**src/rtl/lab3_pkg.sv**
```systemverilog
// Shared constants for the lab3 button front-end and control FSM.
package lab3_pkg;

    localparam int unsigned N_BUTTONS       = 4;
    localparam int unsigned CLK_HZ          = 100_000_000;
    localparam int unsigned DEBOUNCE_MS     = 10;
    localparam int unsigned DEBOUNCE_CYCLES = (CLK_HZ / 1000) * DEBOUNCE_MS;
    localparam int unsigned BTN_IDX_W       = $clog2(N_BUTTONS);

    typedef logic [BTN_IDX_W-1:0] btn_idx_t;

    // Button indices as seen by the downstream control FSM
    localparam btn_idx_t CMD_INIT  = btn_idx_t'(1);
    localparam btn_idx_t CMD_ALPHA = btn_idx_t'(2);
    localparam btn_idx_t CMD_BRAVO = btn_idx_t'(3);

    // Width of a counter that must hold values 0..cycles
    function automatic int unsigned cnt_width(input int unsigned cycles);
        return (cycles < 1) ? 1 : $clog2(cycles + 1);
    endfunction

endpackage

```
**src/rtl/debounce_bit.sv**
```systemverilog
// One button channel: 2-flop synchronizer, stability counter, debounced
// level and single-cycle press/release pulses.
module debounce_bit
    import lab3_pkg::*;
#(
    parameter int unsigned DEBOUNCE_CYCLES = lab3_pkg::DEBOUNCE_CYCLES
) (
    input  logic clk,
    input  logic rst,
    input  logic button_n,
    output logic level,
    output logic press,
    output logic rel,
    output logic press_next
);

    localparam int unsigned      CNT_W    = cnt_width(DEBOUNCE_CYCLES);
    localparam logic [CNT_W-1:0] CNT_LAST = CNT_W'(DEBOUNCE_CYCLES - 1);

    logic             sync1_q, sync1_d;
    logic             sync2_q, sync2_d;
    logic [CNT_W-1:0] cnt_q, cnt_d;
    logic             level_q, level_d;
    logic             press_q, press_d;
    logic             rel_q, rel_d;
    logic             sync_hi;

    assign sync_hi = ~sync2_q;

    // Two-stage synchronizer for the asynchronous raw input
    always_comb begin
        sync1_d = button_n;
        sync2_d = sync1_q;
    end

    // Accept a new level after DEBOUNCE_CYCLES consecutive differing samples
    always_comb begin
        level_d = level_q;
        press_d = 1'b0;
        rel_d   = 1'b0;
        cnt_d   = '0;
        if (sync_hi != level_q) begin
            if (cnt_q == CNT_LAST) begin
                level_d = ~level_q;
                press_d = ~level_q;
                rel_d   = level_q;
            end else begin
                cnt_d = cnt_q + CNT_W'(1);
            end
        end
    end

    // State registers; synchronizer resets to the released state
    always_ff @(posedge clk) begin
        if (rst) begin
            sync1_q <= 1'b1;
            sync2_q <= 1'b1;
            cnt_q   <= '0;
            level_q <= 1'b0;
            press_q <= 1'b0;
            rel_q   <= 1'b0;
        end else begin
            sync1_q <= sync1_d;
            sync2_q <= sync2_d;
            cnt_q   <= cnt_d;
            level_q <= level_d;
            press_q <= press_d;
            rel_q   <= rel_d;
        end
    end

    assign level      = level_q;
    assign press      = press_q;
    assign rel        = rel_q;
    // Next-cycle press lets the parent register its command on the same edge
    assign press_next = press_d;

endmodule

```
**src/rtl/button_conditioner.sv**
```systemverilog
// Push-button front-end: per-button debounce plus a priority-encoded
// command strobe so the control FSM sees one event per press.
module button_conditioner
    import lab3_pkg::*;
#(
    parameter int unsigned N_BUTTONS       = lab3_pkg::N_BUTTONS,
    parameter int unsigned DEBOUNCE_CYCLES = lab3_pkg::DEBOUNCE_CYCLES
) (
    input  logic                                                 clk,
    input  logic                                                 rst,
    input  logic [N_BUTTONS-1:0]                                 button,
    output logic [N_BUTTONS-1:0]                                 btn_level,
    output logic [N_BUTTONS-1:0]                                 btn_press,
    output logic [N_BUTTONS-1:0]                                 btn_release,
    output logic                                                 cmd_valid,
    output logic [((N_BUTTONS > 1) ? $clog2(N_BUTTONS) : 1)-1:0] cmd_idx
);

    localparam int unsigned IDX_W = (N_BUTTONS > 1) ? $clog2(N_BUTTONS) : 1;

    logic [N_BUTTONS-1:0] press_next;
    logic                 cmd_valid_q, cmd_valid_d;
    logic [IDX_W-1:0]     cmd_idx_q, cmd_idx_d;

    genvar g;
    generate
        for (g = 0; g < N_BUTTONS; g++) begin : g_btn
            debounce_bit #(
                .DEBOUNCE_CYCLES(DEBOUNCE_CYCLES)
            ) u_debounce (
                .clk       (clk),
                .rst       (rst),
                .button_n  (button[g]),
                .level     (btn_level[g]),
                .press     (btn_press[g]),
                .rel       (btn_release[g]),
                .press_next(press_next[g])
            );
        end
    endgenerate

    // Lowest-index accepted press wins the command slot
    always_comb begin
        logic found;
        found       = 1'b0;
        cmd_idx_d   = '0;
        cmd_valid_d = |press_next;
        for (int unsigned i = 0; i < N_BUTTONS; i++) begin
            if (press_next[i] && !found) begin
                cmd_idx_d = IDX_W'(i);
                found     = 1'b1;
            end
        end
    end

    // Command registers, aligned with the btn_press pulses
    always_ff @(posedge clk) begin
        if (rst) begin
            cmd_valid_q <= 1'b0;
            cmd_idx_q   <= '0;
        end else begin
            cmd_valid_q <= cmd_valid_d;
            cmd_idx_q   <= cmd_idx_d;
        end
    end

    assign cmd_valid = cmd_valid_q;
    assign cmd_idx   = cmd_idx_q;

endmodule

```
**config.mk**
```make
export PLATFORM = ihp-sg13g2
export DESIGN_NAME = button_conditioner
export DESIGN_NICKNAME = d
export VERILOG_FILES = /design/src/rtl/lab3_pkg.sv /design/src/rtl/debounce_bit.sv /design/src/rtl/button_conditioner.sv
export SDC_FILE = /design/constraint.sdc
export NUM_CORES = 1
export LEC_CHECK = 0
export ABC_AREA = 1
export BUFFER_PORTS_ARGS = -buffer_cell sg13g2_buf_2
export CAP_MARGIN = 40
export CORE_MARGIN = 30
export CORE_UTILIZATION = 61
export CTS_BUF_LIST = sg13g2_buf_4 sg13g2_buf_8 sg13g2_buf_16
export DETAILED_ROUTE_END_ITERATION = 10
export PLACE_DENSITY = 0.88
export RECOVER_POWER = 25
export SLEW_MARGIN = 30
export SYNTH_ARGS = -nofsm -noshare
export SYNTH_HDL_FRONTEND = slang
export SYNTH_SLANG_ARGS = --single-unit
export TNS_END_PERCENT = 20
```
**constraint.sdc**
```tcl
create_clock -name clk -period 2.7 [get_ports clk]
set_clock_uncertainty 0.2 [all_clocks]
set_input_delay 0.135 -clock clk [delete_from_list [all_inputs] [get_ports clk]]
set_output_delay 0.135 -clock clk [all_outputs]
set_load 0.05 [all_outputs]
```
==> Yosys cells after proc, flatten, opt, wreduce, memory -nomap -nowiden <==
Index checks and enable logic that the tools add are counted.
W data, S select, Z words.
{ "word_totals": {"inputBits": 6, "wordCells": 87, "out_inout_bits": 15, "regBits": 103} }
{ "classes": {"add_sub_neg": 4, "bitwise_logic": 16, "n_reduce_logical": 19, "mux": 14, "n_eq_ne": 8} }
{ "ops": {"columns": ["op", "count"], "rows": [
  ["$add A20 B1 Y20 const B", 4],
  ["$eq A20 B20 Y1 const B", 4],
  ["$reduce_or A3 Y1", 8],
  ["$not A1 Y1", 16],
  ["$mux W1", 12],
  ["$reduce_and A2 Y1", 4],
  ["$mux W2", 2],
  ["$ne A1 B1 Y1", 4],
  ["$reduce_or A4 Y1", 1],
  ["$logic_and A1 B1 Y1", 3],
  ["$logic_not A1 Y1", 3]
]} }

==> Logic depth before layout (Yosys ltp) <==
Gate-level depths: netlist (run 1).
{ "logic_depth": {"ltp_word": 13, "mapped_depth": 15, "ltp_nobuf": 15} }

==> Modules after synthesis <==
From an unflattened synthesis (run 1), not the netlist that was laid out.
{ "unflattened": {"hier_cells": 547, "hier_area_um2": 8729.1} }
{ "modules_own_cells": {"columns": ["module", "seq_area_each_um2", "cells_per_inst", "instances", "area_each_um2"], "rows": [
  ["debounce_bit", 1224.7, 133, 4, 2117.4],
  ["button_conditioner", 147.0, 15, 1, 259.5]
]} }

==> Least setup slack after synthesis (run 1) <==
No wires, ideal clock.
{ "synth_path": {"path_type": "reg-to-reg", "from": "reg g_btn[0].u_debounce.cnt_q[0]", "to": "reg g_btn[0].u_debounce.cnt_q[17]", "setup_time_ps": 131, "t_arrival_ps": 1408, "setup_slack_ps": 961, "required_ps": 2369, "period_less_slack_ps": 1739, "path_stages_with_launch": 12, "path_buffers": 0, "cell_sequence": "dfrbpq_1 > nand2_2 > nor3_2 > nand4_1 > nor3_2 > nand3_1 > nor3_2 > nand3_1 > nor2_1 > and2_1 > nor2_1 > nor3_1"} }
{ "synth_between": {"elab_chain_cells": 2, "elab_cells_between_ends": 3, "cone_classes": "1 x add/sub; 1 x eq/ne; 1 x reduce/logical"} }
{ "synth_rtl": {"columns": ["item", "line", "source"], "rows": [
  ["start: declaration", "debounce_bit.sv:22", "logic [CNT_W-1:0] cnt_q, cnt_d;"],
  ["start signal: assignment", "debounce_bit.sv:65", "cnt_q <= cnt_d;"],
  ["parallel branches: the longest is 2 deep, another holds $add A20 B1 Y20", null, null]
]} }
Parallel ways; which one is timed is not known.
A chain may end at the register's enable or synchronous reset.

==> Worst setup path in the final report (run 1) <==
{ "layout_path": {"from": "reg g_btn[0].u_debounce.cnt_q[0]", "to": "reg g_btn[0].u_debounce.cnt_q[19]"} }
Same word-level chain as after synthesis.

==> results of run 1 <==
==> logic make-up (layout without fill, tap and decap cells) <==
logic type,count (synthesis),after routing
buffers and inverters,89,139
xor gates and xnor gates,4,4
and+or+nand+nor,297,297
AOI/OAI and AO/OA,17,17
other,1,103
DFF,103,103
==> cells in the mapped netlist <==
cell type | instances | area [µm²]
sg13g2_nand2b_1 | 11 | 99.79
sg13g2_a21o_1 | 1 | 12.70
sg13g2_xor2_1 | 1 | 14.52
sg13g2_nand3_1 | 15 | 136.1
sg13g2_and2_1 | 3 | 27.22
sg13g2_o21ai_1 | 9 | 81.65
sg13g2_inv_1 | 70 | 381.0
sg13g2_and3_1 | 2 | 25.40
sg13g2_tiehi | 1 | 7.258
sg13g2_nor4_1 | 7 | 76.20
sg13g2_nand2_2 | 7 | 76.20
sg13g2_nor3_2 | 10 | 163.3
sg13g2_or4_1 | 2 | 29.03
sg13g2_nor3_1 | 72 | 653.2
sg13g2_nor2b_2 | 6 | 76.20
sg13g2_nor2_1 | 100 | 725.8
sg13g2_and4_1 | 1 | 14.52
sg13g2_a21oi_1 | 7 | 63.50
sg13g2_dfrbpq_1 | 103 | 5046
sg13g2_xnor2_1 | 3 | 43.55
sg13g2_nor2_2 | 2 | 21.77
sg13g2_nand2_1 | 43 | 312.1
sg13g2_buf_1 | 19 | 137.9
sg13g2_nand4_1 | 8 | 87.09
sg13g2_nor2b_1 | 8 | 72.58
==> path summary, 6_finish.rpt <==
path	start	endpoint	slack [ns]	cells past startpoint
hold / removal	g_btn[2].u_debounce.sync1_q$_SDFF_PP1_	g_btn[2].u_debounce.sync2_q$_SDFF_PP1_	0.07	1
setup reg to reg	g_btn[0].u_debounce.cnt_q[0]$_SDFF_PP0_	g_btn[0].u_debounce.cnt_q[19]$_SDFF_PP0_	0.56	11
setup / recovery	g_btn[0].u_debounce.cnt_q[0]$_SDFF_PP0_	g_btn[0].u_debounce.cnt_q[19]$_SDFF_PP0_	0.56	11
hold reg to reg	g_btn[2].u_debounce.sync1_q$_SDFF_PP1_	g_btn[2].u_debounce.sync2_q$_SDFF_PP1_	0.07	1
==> critical path, delay by kind of cell (launching register included) <==
family,cells,cell delay (ns)
AND/OR/NAND/NOR,11,1.61
flip-flops,1,0.20
==> power breakdown <==
group | switching, mW | internal [mW]
sequential | 0.00258 | 2.06
clock | 0.433 | 0.918
combinational | 0.0304 | 0.0175
total | 0.466 | 2.99
==> state kept, by name, summed over array words and instances, names as in the netlist <==
name and cells:
cmd_idx 2, cmd_valid 1, g_btn.u_debounce.cnt_q 80, g_btn.u_debounce.level 4, g_btn.u_debounce.press 4, g_btn.u_debounce.rel 4, g_btn.u_debounce.sync1_q 4, g_btn.u_debounce.sync2_q 4
==> final cells by class <==
cell class | instances | area, µm²
clock buffers | 17 | 740.3
clock inverters | 9 | 48.99
fillers | 527 | 3032
inverters | 70 | 381.0
multi-input cells | 318 | 2794
flip-flops and latches | 103 | 5046
tie cells | 103 | 747.5
repair buffers | 43 | 437.3
==> layer usage <==
| metal | vias to the layer above | GRT usage, % |
|---|---|---|
| Metal5 | - | 0 |
| Metal2 | 1503 | 15.76 |
| Metal1 | 1906 | - |
| Metal4 | 3 | 0 |
| Metal3 | 70 | 7.456 |
==> per-stage QoR <==
step           instances  utilization, %  worst slack, ns  cell area [µm²]
2_1_floorplan        613               -           0.9608             9125
3_3_place_gp         624           69.86           0.7742             9241
3_5_place_dp         624           69.86           0.6271             9241
4_1_cts              663           77.43           0.5976            10240
5_1_grt              663           77.08           0.3249            10200
6_report             663           77.08           0.5570            10200
==> results, run 1 <==
- The run finished, with violations left.
- The final reports fail on max-fanout violations.
- The clock root buffer is sg13g2_buf_4.
- Tap insertion was completed with 0 tapcells.
- Summing the sequential cell areas from Yosys gives 60.18% of the chip area.
- The share of cells above drive strength 1 is 6.335%.
- The largest family of logic cells by synthesized area is simple AND/OR/NAND/NOR gates.
- Synthesis inferred 103 register bits.
- The count of unresolved DRC violations after routing is 0.
- The wire length per cell after detailed routing is 18.22 µm.
- Once the floorplan was initialized, standard cells occupied 63.39% of the core.
- The cell that appears most often on the critical path is sg13g2_nor3_2.
- The number of buffers added on ports is 20.
- The via count of the first global-routing pass is 3416.
- The post-synth design cell area is 0.008384 mm².
- In the detailed route, the total length drawn on Metal4 is 289 µm.
- The number of buffers inserted by post-CTS setup repair is 0.
- The number of hold-slack violations in the final timing report is 0.
- The die outline height is 177.2 µm.
- The largest voltage drop on the vdd net is 0.004597 V.
- The global-route congestion overflow total is 0.
- The final critical path takes up 79.37% of the cycle.
- The core box area is 0.01323 mm².
- The number of routed nets with antenna violations is 0.
- The final-layout setup total negative slack is 0 ns.
- Of all nets on the critical path, the largest fanout is 4.
- CTS saw 103 sinks.
- The routed design has 12080 µm of wire.
- The routed length on Metal2 is 7387 µm.
- Of the total synthesized cell area, the portion taken by AND, OR, NAND and NOR gates is 30.97%.
- In the routed layout, each cell is associated on average with a via count of 5.252.
- The type of the worst setup path is reg -> reg.
- The design draws 3.459 mW.
- After floorplanning, the core was divided into 30 placement rows.
- The complex-gate fraction of the synthesized area is 1.883%.
- The post-synthesis share of cell area spent on xor and xnor gates is 0.6925%.
- The type of element launching the critical path is a register.
- In the global route stage, overall resource usage came out at 5.572%.
- The max-fanout violation count was 1.
- Hold repair after CTS inserted 13 buffers.
- The count of pins over their slew limit is 0.
- In the layout the commonest cells are 103 x sg13g2_dfrbpq_1, 103 x sg13g2_tiehi, 100 x sg13g2_nor2_1, 79 x sg13g2_inv_1, 73 x sg13g2_nor3_1.
- The power density over the cells is 339.2 mW/mm².
- The area growth from synthesis to final layout is 21.60%.
- The first routing iteration left 211 violations.
- The clock insertion delay at the later pin of the skew report is 0.47 ns.
- The largest net degree at the start of global routing is 17.
- The die covers 0.03141 mm².
- Static timing analysis puts the maximum clock frequency at 0.4666 GHz.
- The width of the die is 177.2 µm.
- The count of boundary I/O pins is 21.
- The synthesis warning total is 1.
- The H-tree generated during clock tree synthesis spans 4 levels.
- The standby leakage power is 252.2 nW.
- The initial antenna violation count is 0.
- The min-delay analysis places its worst path in the category reg -> reg.
- Setup repair after global routing left no endpoint under its margin.
- The length of routed Metal3 wiring is 4396 µm.
- The number of clock buffers inserted by TritonCTS is 17.
- The half-perimeter wire length of the detailed placement result is 8883 µm.
- The CTS tree is done.
- Clock-pin slew was measured on the worst setup and hold paths at 0.04 ns.
- Max-cap violations in this run came to 0.
- The detailed router placed 3482 vias in this run.
- Synthesis instantiated 25 different standard cells from the library.
- The largest individual stage delay along the critical path comes from the cell sg13g2_nand4_1.
- The highest metal layer carrying signal wires in the routed design is Metal5.
- At the end of routability-driven placement, the weighted congestion stood at 0.4849.
- The repair_antennas step left the layout with diodes totalling 0.
- The relative slew slack is 86.39%.
- The time the worst path needs with I/O delays and setup is 2.143 ns.
- The number of detailed-routing iterations run before antenna repair is 4.
- In the synthesized netlist, mux cells make up 0% of the area.
- No sink is reached through more buffers than the 2 on the longest clock path.
- Setup violations remaining at the end of the flow were counted as 0.
- The cell count after synthesis is 511.
- The worst hold-check slack is 0.06662 ns.
- The endpoint class of the critical path is a register.
- For this run, the post-layout net count is 662.
- The slew of the pin with the lowest slew margin is 0.3413 ns.
- Dividing the synthesized area by the synthesized cell count gives 16.41 µm².
- Walking the worst path, the cells encountered are nand2_1 -> nor3_1 -> nand4_1 -> nor3_2 -> nand3_1 -> nor3_2 -> nand3_1 -> nor3_2 -> nand2_1 -> nand2b_1 -> nor2b_1.
- On the worst path, the slowest cell contributes a delay of 0.25 ns.
- STA puts the critical path data arrival time at 2.30 ns.
- The data required time of the critical path is 2.85 ns.
- The first-pass GRT wire length is 20390 µm.
- The post-cts resize count is 0.
Power figures use the tool's default switching activity.
==> run 2, diff against run 1 <==
--- a/config.mk
+++ b/config.mk
@@ -9,10 +9,10 @@
 export BUFFER_PORTS_ARGS = -buffer_cell sg13g2_buf_2
 export CAP_MARGIN = 40
 export CORE_MARGIN = 30
-export CORE_UTILIZATION = 61
+export CORE_UTILIZATION = 60
 export CTS_BUF_LIST = sg13g2_buf_4 sg13g2_buf_8 sg13g2_buf_16
 export DETAILED_ROUTE_END_ITERATION = 10
-export PLACE_DENSITY = 0.88
+export PLACE_DENSITY = 0.87
 export RECOVER_POWER = 25
 export SLEW_MARGIN = 30
 export SYNTH_ARGS = -nofsm -noshare
==> constraint.sdc (replaced) <==
create_clock -name clk -period 2.1 [get_ports clk]
set_clock_uncertainty 0.2 [all_clocks]
set_input_delay 0.105 -clock clk [delete_from_list [all_inputs] [get_ports clk]]
set_output_delay 0.105 -clock clk [all_outputs]
set_load 0.05 [all_outputs]
==> run 2 against run 1 <==
The flow still finishes with violations (max-fanout violations). Sequential share of layout area down 1.2 points. Sequential power up 29%. Via count up 3.6%. Final cell count up 4.2%. Register-to-register slack worse by 0.50 ns. Design area up 2.7%. Global-route usage up 0.070 points. Utilization down 1.1 points. First-iteration DRC count down 9.0%. Count of clock-buffer cells in the layout unchanged. Fmax up 4.8%. Sequential cell count unchanged.
==> results, run 2 (same netlist as run 1, synthesis figures left out) <==
- In this run the register-to-register setup slack is 0.06 ns.
- In this run, CTS created clock tree buffers numbering 17.
- Setup violations remaining at the end of the flow were counted as 0.
- The max-fanout violation count is 1.
- The worst setup path is launched from a register.
- The number of buffers added on ports is 20.
- The count of pins over their slew limit was 0.
- The clock sink count is 103.
- Once detail routing completed, the nets flagged for antenna violations numbered 0.
- The number of hold-slack violations in the final timing report is 0.
- Cells fill 76.00% of the core in the end.
- The largest net degree at the start of global routing is 17.
- The final layout contains routed wiring with a total length of 13030 µm.
- The time the worst path needs with I/O delays and setup is 2.045 ns.
- The arrival time of data at the critical path endpoint is 2.20 ns.
- The half-perimeter wire length of the detailed placement result is 9323 µm.
- The cell repeated most along the worst path is sg13g2_nor3_2.
- The first routing iteration left 192 violations.
- The flip-flop count of the largest register after layout is 80.
- The core region is 0.01378 mm².
- In the layout the commonest cells are 103 x sg13g2_tiehi, 98 x sg13g2_dfrbpq_1, 96 x sg13g2_nor2_1, 79 x sg13g2_inv_1, 70 x sg13g2_nor3_1.
- The count of unresolved DRC violations after routing is 0.
- The worst register-to-register path has a depth of 12.
- Walking the worst path, the cells encountered are nand2_2 -> nor3_2 -> nand4_1 -> nor3_2 -> nand3_1 -> nor3_2 -> nand3_1 -> nor3_2 -> buf_2 -> nand3_1 -> nand2_1 -> nor2b_1.
- The share of cells above drive strength 1 is 9.117%.
- In this run the worst path has a maximum fanout of 4.
- The die outline height is 178.2 µm.
- In this run the worst setup path terminates at g_btn[0].u_debounce.cnt_q[19]$_SDFF_PP0_.
- The most critical setup path has its startpoint at g_btn[0].u_debounce.cnt_q[0]$_SDFF_PP0_.
- Compared with the post-synthesis result, the final layout area differs by 24.91%.
- After detailed routing, the number of vias per cell comes to 5.219.
- The number of detailed-routing iterations run before antenna repair is 4.
- The clock insertion delay at the later pin of the skew report is 0.46 ns.
- The wire length per cell after detailed routing is 18.86 µm.
- The checks that failed: max-fanout violations.
- The post-layout net count is 690.
- The count of boundary I/O pins is 21.
- Counting flops per register, the top entry is g_btn.u_debounce.cnt_q.
- Headroom to the max-slew limit came out at 86.64%.
- The timing-limited maximum frequency is 0.4891 GHz.
- For this block, the via count after detailed routing is 3606.
- The antenna diode instance count is 0.
- The endpoint class of the critical path is a register.
- In this design, the stage delay of the slowest critical-path cell is 0.20 ns.
- The data required time of the critical path is 2.25 ns.
- The standby leakage power is 267.0 nW.
- The starting utilization of the core area is 60.84%.
- The final weighted congestion in routability-driven placement is 0.4956.
- The worst hold-check path type is reg -> reg.
- Leaving out fill and tap cells, the most frequent cell in the layout is sg13g2_tiehi.
- For the pin with the worst max-slew slack, the measured transition is 0.3351 ns.
- For this run the aggregate overflow at the end of global routing stands at 0.
- Across every metal layer, demand over resource in global routing totals 5.642%.
- The maximum count of clock buffers along a single path is 2.
- Among all stages on the critical path, the largest delay is contributed by sg13g2_dfrbpq_2.
- The area of placed instances is 0.009248 mm².
- The die covers 0.03176 mm².
- The power density over the cells is 425.2 mW/mm².
- The initial antenna violation count came to 0.
- The type of the worst setup path is reg -> reg.
- The clock root buffer is sg13g2_buf_4.
- The number of tap cells added at floorplan is 0.
- The first global-routing pass estimated 20780 µm of wire.
- The ratio of final minimum period to clock period is 97.37%.
- Setup repair after global routing could not meet its margin everywhere.
- The endpoint identified for the worst register-to-register timing path is g_btn[0].u_debounce.cnt_q[19]$_SDFF_PP0_.
- The max-capacitance violation count is 0.
- TritonCTS built the clock tree.
- In this run the horizontal extent of the chip is 178.2 µm.
- Summing all non-filler instances in the final layout gives an area of 0.01047 mm².
- Clock-pin slew was measured on the worst setup and hold paths at 0.04 ns.
- The beginning of the worst register-to-register path is g_btn[0].u_debounce.cnt_q[0]$_SDFF_PP0_.
- The flow ran to the end, but the final reports show violations.
- The via count of the first global-routing pass is 3494.
- Row generation in the floorplan step produced 31 rows.
- The largest voltage drop on the vdd net is 0.003754 V.
- The maximum level of the CTS H-tree is 4.
==> run 2: cell types whose count changed in the layout (fill, tap and decap cells not counted), sizes merged <==
cell  previous run  this run
buf             47        75
==> run 2: repair_timing <==
item                       CTS  global route
hold buffers                13             0
setup buffers                1            26
pin swaps                    1            19
setup endpoints to repair    3            22
gates resized for setup      1            15
hold endpoints to repair    68             0
==> run 2: how the worst min path moves through the flow <==
| stage | to | depth (start not counted) | start | slack, ns |
|---|---|---|---|---|
| floorplan | g_btn[0].u_debounce.sync1_q$_SDFF_PP1_ | 1 | button[0] | 0.002 |
| global placement | g_btn[3].u_debounce.sync2_q$_SDFF_PP1_ | 1 | g_btn[3].u_debounce.sync1_q$_SDFF_PP1_ | 0.05 |
| detailed placement | g_btn[3].u_debounce.sync2_q$_SDFF_PP1_ | 1 | g_btn[3].u_debounce.sync1_q$_SDFF_PP1_ | 0.06 |
| CTS | g_btn[2].u_debounce.level$_SDFFE_PP0P_ | 3 | rst | 0.02 |
| global route | g_btn[0].u_debounce.sync2_q$_SDFF_PP1_ | 1 | g_btn[0].u_debounce.sync1_q$_SDFF_PP1_ | 0.07 |
| finish | g_btn[0].u_debounce.sync2_q$_SDFF_PP1_ | 1 | g_btn[0].u_debounce.sync1_q$_SDFF_PP1_ | 0.06 |
==> run 2: power breakdown <==
group / switching [mW] / internal (mW) / total, mW
sequential: 0.00359 / 2.65 / 2.65
combinational: 0.0385 / 0.0226 / 0.0612
clock: 0.564 / 1.18 / 1.74
total: 0.606 / 3.85 / 4.45
==> run 2: area by class of cell <==
cell class	instances	area, µm²
Multi-Input combinational cell	318	2856
Clock inverter	9	48.99
Timing Repair Buffer	71	644.1
Inverter	70	381.0
Tie cell	103	747.5
Clock buffer	17	740.3
Sequential cell	103	5055
Fill cell	572	3308
==> run 2: metal layers <==
layer   track usage (%)  vias to the layer above  wire, µm
Metal1                -                     1969         -
Metal2            16.02                     1547      7968
Metal3            7.369                       90      4573
Metal4           0.1837                        0       487
Metal5                0                        -         0
==> run 2: stage by stage <==
stage                     hold WS [ns]  std cells  setup slack [ns]  power [mW]   TNS, ns
after floorplan               0.001751        613            0.3608       2.712         0
after global routing           0.07396        691          -0.09335       4.560   -0.7157
after global placement         0.05488        625            0.1861       2.720         0
after CTS                      0.01935        665          -0.01044       4.470  -0.01044
final                          0.06477        691           0.05531       4.453         0
after detailed placement       0.05934        625           0.03142       2.722         0
==> run 2: worst max-delay path, delay by kind of cell (launching register included) <==
family | cells | cell delay (ns)
buffers and inverters | 1 | 0.12
DFF | 1 | 0.20
and+or+nand+nor | 11 | 1.42
==> run 3, diff against run 2 <==
--- a/config.mk
+++ b/config.mk
@@ -9,10 +9,10 @@
 export BUFFER_PORTS_ARGS = -buffer_cell sg13g2_buf_2
 export CAP_MARGIN = 40
 export CORE_MARGIN = 30
-export CORE_UTILIZATION = 60
+export CORE_UTILIZATION = 30
 export CTS_BUF_LIST = sg13g2_buf_4 sg13g2_buf_8 sg13g2_buf_16
 export DETAILED_ROUTE_END_ITERATION = 10
-export PLACE_DENSITY = 0.87
+export PLACE_DENSITY = 0.51
 export RECOVER_POWER = 25
 export SLEW_MARGIN = 30
 export SYNTH_ARGS = -nofsm -noshare
==> run 3 against run 2 <==
The flow still finishes with violations (max-fanout violations). Critical path depth decreased by 1. Final cell count down 1.2%. Hold slack is essentially flat. Sequential cell count did not move. Global-route usage decreased by 2.5 points. Design area shrank 1.3%. Count of clock-buffer cells in the layout unchanged. Sequential share of layout area increased by 0.57 points. Register-to-register slack gained 0.04 ns.
==> results, run 3 (same netlist as run 1, synthesis figures left out) <==
- The flow ran to the end, but the final reports show violations.
- The final reports fail on max-fanout violations.
- The count of boundary I/O pins is 21.
- In this run the tightest slew margin relative to its limit is 89.36%.
- The half-perimeter wire length of the detailed placement result is 8795 µm.
- The register name with the most flops is g_btn.u_debounce.cnt_q.
- The count of endpoints failing setup in the final report is 0.
- The final setup slack of the worst path is 0.09781 ns.
- The starting utilization of the core area is 30.27%.
- Across the VDD grid, the largest voltage drop is 0.004297 V.
- The number of cells on the worst hold path is 1.
- Once detail routing completed, the nets flagged for antenna violations numbered 0.
- The standby leakage power is 1125 nW.
- The worst setup path is launched from a register.
- At the pin with the least slew margin, the transition time is 0.2668 ns.
- The power density over the cells is 428.3 mW/mm².
- Entering global routing, the biggest net connects 17 pins.
- After clock tree synthesis, the clock-pin slew on the worst setup and hold paths is 0.03 ns.
- The congestion estimate from routability-driven global placement came to 0.4842.
- The share of total power dissipated in the clock network is 38.8%.
- The maximum level of the CTS H-tree is 4.
- The wire length per cell after detailed routing is 16.93 µm.
- The proportion of total power due to net switching is 13.66%.
- The count of pins over their slew limit is 0.
- In the routed design, unresolved DRC markers number 0.
- The number of rows created at floorplan is 44.
- The global-route usage over all layers is 3.183%.
- The ratio of final minimum period to clock period is 95.34%.
- Setup repair after global routing could not meet its margin everywhere.
- The arrival time of data at the critical path endpoint is 1.96 ns.
- The length of routed Metal3 wiring is 4957 µm.
- The multi-input combinational cells in the finished layout cover a total of 0.002820 mm².
- The detailed router put a total of 6570 µm of wire on Metal2.
- The library cells used most frequently in the layout, excluding fill and tap cells, are 103 x sg13g2_tiehi, 101 x sg13g2_dfrbpq_1, 100 x sg13g2_nor2_1, 79 x sg13g2_inv_1, 71 x sg13g2_nor3_1.
- The max-fanout violation count was 1.
- The filler cells instantiated in the layout total 1767.
- The number of clock buffers inserted by TritonCTS is 17.
- The Metal4 wire length is 38 µm.
- The endpoint class of the critical path is a register.
- The clock passes through at most 2 buffers.
- The tool flagged a number of max-cap violations equal to 0.
- The part of the total power dissipated in sequential elements is 60.0%.
- Timing analysis after detailed placement gives a worst setup slack of 0.07394 ns.
- The uppermost signal routing layer after detailed routing is Metal4.
- 0 antenna diodes ended up in the layout.
- The number of detailed-routing iterations run before antenna repair is 4.
- The post-route non-filler standard cell count is 683.
- The number of vias after detailed routing is 3361.
- The number of hold-slack violations in the final timing report is 0.
- The cell-internal power is 3.822 mW.
- The floorplan step set the die height to 227.2 µm.
- The share of cells above drive strength 1 is 7.613%.
- Across the whole layout, storage elements account for 0.005049 mm².
- At the worst endpoint, the required time is 2.06 ns.
- The floorplan step set the die width to 227.2 µm.
- The via count of the first global-routing pass was 3370.
- After detailed routing, the number of vias per cell comes to 4.921.
- Timing would allow up to 0.4995 GHz.
- The net switching power figure is 0.6048 mW.
- At the end of the flow, the number of nets in the layout was 682.
- The flip-flop count of the largest register after layout is 80.
- The die covers 0.05161 mm².
- The area growth from synthesis to layout is 23.31%.
- The number of cells traversed by the worst register-to-register path is 11.
- At the later pin of the worst-skew pair, clock insertion delay measures 0.30 ns.
- The final-layout setup total negative slack is 0 ns.
- The min-delay analysis places its worst path in the category reg -> reg.
- The clock drives 103 sinks.
- The library cell used most frequently in the layout, excluding fill and tap cells, is sg13g2_tiehi.
- The starting DRC count in detailed routing is 100.
- The number of buffers added on ports is 20.
- Clock tree synthesis selected as its root buffer the cell sg13g2_buf_8.
- The initial antenna violation count came to 0.
- Tap insertion was completed with 0 tapcells.
- The combinational share of power is 1.2%.
- TritonCTS built the clock tree.
- After layout, the design draws a total of 4.428 mW.
- The final layout contains routed wiring with a total length of 11570 µm.
- Along the worst path, the maximum fanout reaches 4.
- The core region is 0.02770 mm².
- The first global-routing pass estimated 19040 µm of wire.
- The worst setup path is of the reg -> reg kind.
- The time the worst path needs with I/O delays and setup is 2.002 ns.
- The global-route congestion overflow total is 0.
- The number of cells after detailed placement is 625.
run 3: cell type report:
type                       instances  area share [%]
clock buffer                      17           7.248
inverter                          70           3.685
sequential                       103           48.84
multi-input combinational        318           27.27
clock inverter                     9          0.4738
tie                              103           7.231
timing repair buffer              63           5.247
run 3: timing repair:
item | in CTS | in global routing
gates resized for setup | 0 | 3
hold buffers | 8 | 0
hold endpoints to repair | 19 | 0
setup buffers | 0 | 24
endpoints found under the setup margin | 0 | 11
run 3: power groups by stage:
stage / Sequential (mW) / Clock [mW] / Combinational (mW)
4_1_cts: 2.65 / 1.78 / 0.0533
3_3_place_gp: 2.68 / 0 / 0.0439
2_1_floorplan: 2.68 / 0 / 0.0342
3_5_place_dp: 2.68 / 0 / 0.0445
6_report: 2.65 / 1.72 / 0.0549
5_1_grt: 2.65 / 1.85 / 0.0644
run 3: worst paths after layout:
path | startpoint | slack, ns | end
min reg2reg | g_btn[3].u_debounce.sync1_q$_SDFF_PP1_ | 0.06 | g_btn[3].u_debounce.sync2_q$_SDFF_PP1_
min | g_btn[3].u_debounce.sync1_q$_SDFF_PP1_ | 0.06 | g_btn[3].u_debounce.sync2_q$_SDFF_PP1_
max | g_btn[0].u_debounce.cnt_q[0]$_SDFF_PP0_ | 0.1 | g_btn[0].u_debounce.cnt_q[17]$_SDFF_PP0_
max reg2reg | g_btn[0].u_debounce.cnt_q[0]$_SDFF_PP0_ | 0.1 | g_btn[0].u_debounce.cnt_q[17]$_SDFF_PP0_
run 3: routing by layer:
layer | global-route usage (%) | vias to the layer above
Metal5 | 0 | -
Metal4 | 0 | 0
Metal3 | 5.269 | 14
Metal2 | 7.692 | 1399
Metal1 | - | 1948
run 3: metrics by stage:
stage	hold WS [ns]	cell area, µm²	util, %
finish	0.06435	10340	37.32
floorplan	0.001751	9125	-
global placement	0.05420	9248	33.38
detailed placement	0.05982	9248	33.38
CTS	0.06835	10180	36.74
global route	0.08169	10340	37.32
run 3: worst max-delay path, stage by stage, from the launching register on:
cell and delay (ns):
sg13g2_dfrbpq_2 0.20, sg13g2_nand2_2 0.07, sg13g2_nor3_2 0.13, sg13g2_nand4_1 0.20, sg13g2_nor3_2 0.17, sg13g2_nand3_1 0.18, sg13g2_nor3_2 0.17, sg13g2_nand3_1 0.17
sg13g2_nor2_1 0.14, sg13g2_and2_1 0.13, sg13g2_nor2_1 0.04, sg13g2_nor3_1 0.07
